<file path="src/rtl/mem_arb_pkg.sv">
// mem_arb_pkg: shared FSM states, port index type and funct3 access widths for mem_port_arbiter.
package mem_arb_pkg;
  typedef enum logic [1:0] {IDLE, ACCESS, RESP} state_t;
  typedef logic port_t;
  localparam logic [2:0] BYTE   = 3'b000;
  localparam logic [2:0] HALF   = 3'b001;
  localparam logic [2:0] WORD   = 3'b010;
  localparam logic [2:0] BYTE_U = 3'b100;
  localparam logic [2:0] HALF_U = 3'b101;
endpackage

</file>
<file path="src/rtl/rr_select2.sv">
// rr_select2: two-way round-robin pick; on contention the port not granted last wins.
module rr_select2 import mem_arb_pkg::*; (
  input  logic [1:0] req,
  input  port_t      last,
  output port_t      winner,
  output logic       valid
);
  assign valid  = |req;
  assign winner = &req ? ~last : req[1];
endmodule

</file>
<file path="src/rtl/mem_port_arbiter.sv">
// mem_port_arbiter: two-port round-robin memory arbiter; MEM_ARB_TIMEOUT_EN enables the ACCESS watchdog.
module mem_port_arbiter import mem_arb_pkg::*; #(
  parameter int ADDR_W         = 32,
  parameter int DATA_W         = 32,
  parameter int TIMEOUT_CYCLES = 64
) (
  input  logic              clk,
  input  logic              reset,
  input  logic              req_0,
  input  logic              we_0,
  input  logic [ADDR_W-1:0] addr_0,
  input  logic [DATA_W-1:0] wdata_0,
  input  logic [2:0]        width_0,
  output logic              gnt_0,
  output logic              rvalid_0,
  output logic [DATA_W-1:0] rdata_0,
  output logic              err_0,
  input  logic              req_1,
  input  logic              we_1,
  input  logic [ADDR_W-1:0] addr_1,
  input  logic [DATA_W-1:0] wdata_1,
  input  logic [2:0]        width_1,
  output logic              gnt_1,
  output logic              rvalid_1,
  output logic [DATA_W-1:0] rdata_1,
  output logic              err_1,
  output logic              mem_req,
  output logic              mem_we,
  output logic [ADDR_W-1:0] mem_addr,
  output logic [DATA_W-1:0] mem_wdata,
  output logic [2:0]        mem_width,
  input  logic [DATA_W-1:0] mem_rdata,
  input  logic              mem_ready,
  output logic              stall_core
);
  state_t state, state_nx;
  port_t last, sel, winner;
  logic win_valid, grant, done, timeout, we_q, err_q;
  logic [ADDR_W-1:0] addr_q;
  logic [DATA_W-1:0] wdata_q, rdata_q;
  logic [2:0] width_q;
  rr_select2 u_rr (
    .req    ({req_1, req_0}),
    .last   (last),
    .winner (winner),
    .valid  (win_valid)
  );
`ifdef MEM_ARB_TIMEOUT_EN
  localparam int CNT_W = $clog2(TIMEOUT_CYCLES + 1);
  logic [CNT_W-1:0] cnt;
  always_ff @(posedge clk)
    cnt <= (reset || grant) ? '0 : (state == ACCESS ? cnt + 1'b1 : cnt);
  assign timeout = state == ACCESS && !mem_ready && cnt == CNT_W'(TIMEOUT_CYCLES - 1);
`else
  logic unused_timeout;
  assign unused_timeout = TIMEOUT_CYCLES != 0;
  assign timeout = 1'b0;
`endif
  // A grant during reset would be lost, so reset masks it.
  assign grant = state == IDLE && win_valid && !reset;
  assign done  = state == ACCESS && (mem_ready || timeout);
  always_ff @(posedge clk) begin
    if (reset) begin
      state   <= IDLE;
      last    <= 1'b1;
      sel     <= 1'b0;
      we_q    <= 1'b0;
      addr_q  <= '0;
      wdata_q <= '0;
      width_q <= '0;
      rdata_q <= '0;
      err_q   <= 1'b0;
    end else begin
      state <= state_nx;
      if (grant) begin
        last    <= winner;
        sel     <= winner;
        we_q    <= winner ? we_1 : we_0;
        addr_q  <= winner ? addr_1 : addr_0;
        wdata_q <= winner ? wdata_1 : wdata_0;
        width_q <= winner ? width_1 : width_0;
        err_q   <= 1'b0;
      end
      if (done) begin
        rdata_q <= (we_q || timeout) ? '0 : mem_rdata;
        err_q   <= timeout;
      end
    end
  end
  always_comb begin
    state_nx   = state == IDLE ? (grant ? ACCESS : IDLE) : state == ACCESS ? (done ? RESP : ACCESS) : IDLE;
    gnt_0      = grant && !winner;
    gnt_1      = grant && winner;
    mem_req    = state == ACCESS;
    mem_we     = state == ACCESS && we_q;
    mem_addr   = addr_q;
    mem_wdata  = wdata_q;
    mem_width  = width_q;
    rvalid_0   = state == RESP && !sel;
    rvalid_1   = state == RESP && sel;
    rdata_0    = rvalid_0 ? rdata_q : '0;
    rdata_1    = rvalid_1 ? rdata_q : '0;
    err_0      = rvalid_0 && err_q;
    err_1      = rvalid_1 && err_q;
    stall_core = req_0 && !rvalid_0;
  end
endmodule
</file>
<file path="config.mk">
export PLATFORM = asap7
export DESIGN_NAME = mem_port_arbiter
export DESIGN_NICKNAME = d
export VERILOG_FILES = /design/src/rtl/mem_arb_pkg.sv /design/src/rtl/rr_select2.sv /design/src/rtl/mem_port_arbiter.sv
export SDC_FILE = /design/constraint.sdc
export NUM_CORES = 1
export LEC_CHECK = 0
export BUFFER_PORTS_ARGS = -buffer_cell BUFx2_ASAP7_75t_R
export CAP_MARGIN = 10
export CORE_ASPECT_RATIO = 0.8
export CORE_MARGIN = 1
export CORE_UTILIZATION = 27
export CORNER = TC
export CTS_CLUSTER_SIZE = 14
export DETAILED_ROUTE_END_ITERATION = 7
export GPL_ROUTABILITY_DRIVEN = 0
export RECOVER_POWER = 50
export SLEW_MARGIN = 20
export SYNTH_ARGS = -nofsm -noshare
export SYNTH_HDL_FRONTEND = slang
export SYNTH_SLANG_ARGS = --single-unit
</file>
<file path="constraint.sdc">
# times in ps, capacitances in fF
create_clock -name clk -period 540 [get_ports clk]
set_clock_uncertainty 15 [all_clocks]
set_input_delay 27 -clock clk [delete_from_list [all_inputs] [get_ports clk]]
set_output_delay 27 -clock clk [all_outputs]
set_load 10 [all_outputs]
</file>
==> results of run 1 <==
==> flip-flops by register name, summed over array words and instances (netlist names) <==
name and cells:
mem_addr 32, we_q 1, last 1, sel 1
state 2, rdata_q 32, mem_wdata 32, mem_width 3
==> worst max-delay path: stages (launching register included) <==
cell      delay [ps]
DFFHQNx1          61
INVx1             21
OR3x1             64
BUFx3             65
AND2x2            40
BUFx2             36
==> synth_stat cells <==
master,number
BUFx3,5
OA21x2,137
DFFHQNx1,104
BUFx2,48
OAI21x1,2
AO21x1,68
TIELOx1,1
AND2x4,1
AND2x2,71
AND3x1,1
NAND2x1,3
BUFx6f,2
NOR2x1,67
AO32x1,32
OA211x2,1
INVx2,1
INVx3,1
OR3x1,6
INVx1,107
==> per-layer routing <==
metal  wire, µm  vias up  global-route usage
M6            0        0                   0
M1            -     3424                   -
M5          148        0             0.02611
M7            0        -                   0
M2          923     4182              0.1681
M3         1146      618              0.1490
M4          357      161             0.05287
==> how the worst min path moves through the flow <==
stage                              end  slack [ps]  depth (start not counted)           from
final                              sel           3                          4          req_1
after CTS                 mem_addr[20]         -24                          3     addr_0[20]
after floorplan            rdata_q[10]          23                          1  mem_rdata[10]
after global routing               sel         0.2                          4          req_1
after global placement     rdata_q[30]          40                          2  mem_rdata[30]
after detailed placement   rdata_q[20]          40                          2  mem_rdata[20]
==> power by group <==
| part | total (mW) | switching (mW) | internal [mW] |
|---|---|---|---|
| Clock | 0.151 | 0.0832 | 0.0682 |
| Combinational | 0.293 | 0.153 | 0.139 |
| Sequential | 0.269 | 0.0114 | 0.257 |
==> repair_timing <==
action,4_1_cts,5_1_grt
endpoints found under the hold margin,103,69
gates resized for setup,0,0
hold buffers,210,163
endpoints found under the setup margin,0,0
==> kinds of logic (layout without fill, tap and decap cells) <==
group / Yosys count / count (layout) / synth area share
AOI/OAI and AO/OA: 240 / 240 / 0.3138
buffers and inverters: 164 / 819 / 0.1181
and+or+nand+nor: 149 / 149 / 0.1711
DFF: 104 / 104 / 0.3963
other: 1 / 2 / 0.0005716
==> layout make-up <==
| cell class | instances | area, µm² |
|---|---|---|
| Tap cell | 110 | 3.208 |
| Inverter | 109 | 4.811 |
| Tie cell | 2 | 0.08748 |
| Sequential cell | 104 | 30.33 |
| Timing Repair Buffer | 694 | 51.06 |
| Clock inverter | 4 | 0.3645 |
| Clock buffer | 12 | 1.764 |
| Multi-Input combinational cell | 389 | 37.11 |
| Fill cell | 1378 | 150.3 |
==> metrics.txt, run 1 <==
status=finished clean; Synth Warn #=1; Die X=20.82 µm; WS Path Type=reg2out; largest net degree at the start of global routing=70; CP arrival=366 ps; Synth Register Bits=104; hold slack=2.623 ps; DR iter-0 viols=146; pre-CTS WS=187.4 ps; post-route worst setup slack=131.9 ps; syn avg cell area=0.1163 µm²; Final Util=0.4613; number of setup buffers added after CTS=0; CP startpoint kind=flop; crit path from=state[0]; Worst-Skew Late Latency=69 ps; Post-DP HPWL=1.653 mm; register area share after synthesis=0.3963; Setup-failing EPs final=0; DRC errors left=0; Unique masters post-synth=19; worst slew pin tran=239.0 ps; Cell Rows=55; CTS H-tree depth=3; Leakage=118.7 nW; Critical R2R Launch=state[1]; Fmax=2450 MHz; Detail Route Antenna Nets=0; via count=8385; setup repair after global routing missed its margin=no; post-synth top area cell=DFFHQNx1; PD cells=5537 nW/µm²; WL/cell=1.810 µm; IO Port Bufs=310; r2r setup slk=156 ps; DR vias/cell=5.888; Worst EP required=498 ps; most area-consuming cells after synthesis=DFFHQNx1 40%, OA21x2 18%, AND2x2 8.1%, AO21x1 7.8%, NOR2x1 7.7%; Routed WL=2.577 mm; core area=279.1 µm²; MaxCap Viol Count=0; Final nets=1482; CTS buffer count=9; vias in the first global route=7400; share of Yosys cell area claimed by the top area cell type=0.3963; first-pass GRT wire length=3.632 mm; Crit Path Max Fanout=26; Cells after Synth=658; gr usage total=0.08045; fin crit period=408.1 ps; commonest non-fill, non-tap cell in the layout=BUFx2; die height=17.06 µm; area post-placement=98.81 µm²; overall power=0.7128 mW; Worst setup EP type=output port; Synth-to-Final Area Change=68.24%; highest-count cells in the layout ignoring fill and taps=686 x BUFx2, 137 x OA21x2, 107 x INVx1; TritonCTS Sinks=104; worst min-delay path category=in2reg; total gr overflow=0; Max Transition Viols Final=0; synthesized cell area=76.52 µm²; Root Buffer Master=BUFx4; CTS tree=done; Register-to-Register Path Depth=8; Max transition margin=0.2533; clock slew at reported path FFs=32 ps; non-filler instance count after layout=1424; Worst setup endpoint=stall_core; ant diodes=0; placed cell count=1031; period utilization=0.7558; Initial Util=0.2742; design area=128.7 µm²; Hold Vio Cnt, Final=0; Max Root-Sink Buffers=2; Setup TNS=0 ps; Die ar.=355.1 µm²; number of I/O pins=313; share of layout cells above drive strength 1=0.7017; DR pass1 iterations=4; VDD IR-drop max=1.836 mV; reg2reg end=mem_addr[13]
Note: power is estimated with default switching activity, not from simulation.
==> inputs of run 2 (changes only) <==
- clock period: 540 -> 360 ps (I/O delays scaled with it)
==> run 2 against run 1 <==
Die area did not move. Combinational power rose by 51%. First-iteration DRC count decreased by 25%. Sequential power increased by 49%. Final area increased by 0.46%. Sequential share of layout area fell by 0.11 points. Flip-flop and latch count stayed put. Critical endpoint is now rdata_0[13]. Largest power group unchanged.
==> metrics.txt, run 2 (synthesized netlist as in run 1, its figures left out) <==
Worst setup EP type=output port (unchanged); DR pass1 iterations=4 (unchanged); number of I/O pins=313 (unchanged); Die X=20.82 µm (unchanged); Max transition margin=0.3168 (was 0.2533); vias in the first global route=7353 (was 7400); pre-CTS WS=71.05 ps (was 187.4 ps); fin crit period=343.8 ps; VDD IR-drop max=2.472 mV (was 1.836 mV); highest-count cells in the layout ignoring fill and taps=695 x BUFx2, 137 x OA21x2, 107 x INVx1 (was 686 x BUFx2, 137 x OA21x2, 107 x INVx1); largest net degree at the start of global routing=69 (was 70); critical path buffer and inverter count=3 (unchanged); Max Transition Viols Final=0 (unchanged); share of layout cells above drive strength 1=0.7057 (was 0.7017); Fmax=2908 MHz; Hold Vio Cnt, Final=0 (unchanged); M2 WL=950 µm (was 923 µm); IO Port Bufs=310 (unchanged); DR iter-0 viols=109 (was 146); Routed WL=2.622 mm (was 2.577 mm); WL/cell=1.827 µm (was 1.810 µm); Crit Path Max Fanout=13 (was 26); Root Buffer Master=BUFx4 (unchanged); worst min-delay path category=in2reg (unchanged); Post-DP HPWL=1.680 mm (was 1.653 mm); Detail Route Antenna Nets=0 (unchanged); TritonCTS Sinks=104 (unchanged); Setup TNS=0 ps (unchanged); min-delay src=req_1 (unchanged); gr usage total=0.08122 (was 0.08045); Final nets=1495 (was 1482); commonest non-fill, non-tap cell in the layout=BUFx2 (unchanged); placed cell count=1040 (was 1031); Max Root-Sink Buffers=2 (unchanged); die height=17.06 µm (unchanged); CTS buffer count=9 (unchanged); DRC errors left=0 (unchanged); Leakage=119.8 nW (was 118.7 nW); MaxCap Viol Count=0 (unchanged); Initial Util=0.2742 (unchanged); PD cells=8131 nW/µm² (was 5537 nW/µm²); Synth-to-Final Area Change=69.02% (was 68.24%); clock slew at reported path FFs=29 ps (was 32 ps); ant diodes=0 (unchanged); via count=8556 (was 8385); Setup-failing EPs final=0 (unchanged); fill count=1401 (was 1378); CTS tree=done (unchanged); WL M3=1.175 mm (was 1.146 mm); Die ar.=355.1 µm² (unchanged); status=finished clean (unchanged); Worst-Skew Late Latency=68 ps (was 69 ps); Worst EP required=327 ps (was 498 ps); CTS H-tree depth=3 (unchanged); routed wl M4=364 µm (was 357 µm); WS Path Type=reg2out (unchanged); first-pass GRT wire length=3.645 mm (was 3.632 mm); setup repair after global routing missed its margin=no (unchanged); CP startpoint kind=flop (unchanged); worst slew pin tran=218.6 ps (was 239.0 ps); CP arrival=311 ps (was 366 ps); non-filler instance count after layout=1435 (was 1424); post-route worst setup slack=16.16 ps (was 131.9 ps); period utilization=0.9551; Critical R2R Launch=state[1] (unchanged); crit path from=state[0] (unchanged); top sig layer=M5 (unchanged); CP max stage delay=62 ps (was 65 ps); Final Util=0.4634 (was 0.4613); core area=279.1 µm² (unchanged); total gr overflow=0 (unchanged); CP delay by family, top=buffers and inverters (unchanged); DR vias/cell=5.962 (was 5.888); Worst path slowest cell=OR3x2 (was BUFx3); Cell Rows=55 (unchanged); crit path cell chain=INVx1 -> OR3x2 -> BUFx3 -> NOR2x1 -> BUFx2 (was INVx1 -> OR3x1 -> BUFx3 -> AND2x2 -> BUFx2)
## run 2: changes by cell type in the layout (fill, tap and decap cells not counted)
cell / delta
INVx6: -1
BUFx16f: -1
BUFx10: -1
BUFx3: +4
OR3x2: +2
INVx3: -1
BUFx4f: +2
INVx5: -1
BUFx6f: +1
OR3x1: -2
BUFx2: +9
## run 2: worst min-delay path: stages
cell and delay (ps):
BUFx2 16, BUFx2 22, OAI21x1 17, OR3x1 22
NAND2x1 9
## run 2: power by group
part	total, mW	internal [mW]	switching (mW)
Combinational	0.441	0.208	0.233
Sequential	0.400	0.386	0.0139
Clock	0.210	0.0958	0.114
Total	1.05	0.690	0.361
## run 2: layout make-up
class / instances / area [µm²] / share of cell area
Multi-Input combinational cell: 389 / 37.14 / 0.2871
Clock buffer: 13 / 1.793 / 0.01387
Tap cell: 110 / 3.208 / 0.02480
Inverter: 109 / 4.811 / 0.03720
Clock inverter: 1 / 0.07290 / 0.0005637
Timing Repair Buffer: 707 / 51.89 / 0.4012
Sequential cell: 104 / 30.33 / 0.2345
Tie cell: 2 / 0.08748 / 0.0006764
## run 2: worst paths after layout
kind                            slack (ps)          end  cells past startpoint
worst max-delay path                    16  rdata_0[13]                      5
worst min-delay path                     5          sel                      5
worst min register to register          52          sel                      2
worst max register to register          19  mem_addr[7]                      6
## run 2: what timing repair did
item	4_1_cts	5_1_grt
gates resized for setup	1	1
gates cloned	0	0
setup buffers	0	0
endpoints found under the hold margin	103	71
hold buffers	214	167
endpoints found under the setup margin	26	22
## run 2: per-stage QoR
| stage | area (µm²) | total power [mW] | hold WS, ps |
|---|---|---|---|
| floorplan | 76.56 | 0.6923 | 14.27 |
| global placement | 99.71 | 0.7694 | 30.92 |
| detailed placement | 99.71 | 0.7692 | 31.16 |
| CTS | 117.2 | 1.016 | -30.49 |
| global route | 129.3 | 1.083 | 0.09262 |
| finish | 129.3 | 1.052 | 4.511 |
## run 2: routing by layer
layer / track usage / vias to the layer above
M4: 0.05002 / 175
M7: 0 / -
M3: 0.1512 / 647
M5: 0.02388 / 0
M2: 0.1739 / 4286
M1: - / 3448
M6: 0 / 0
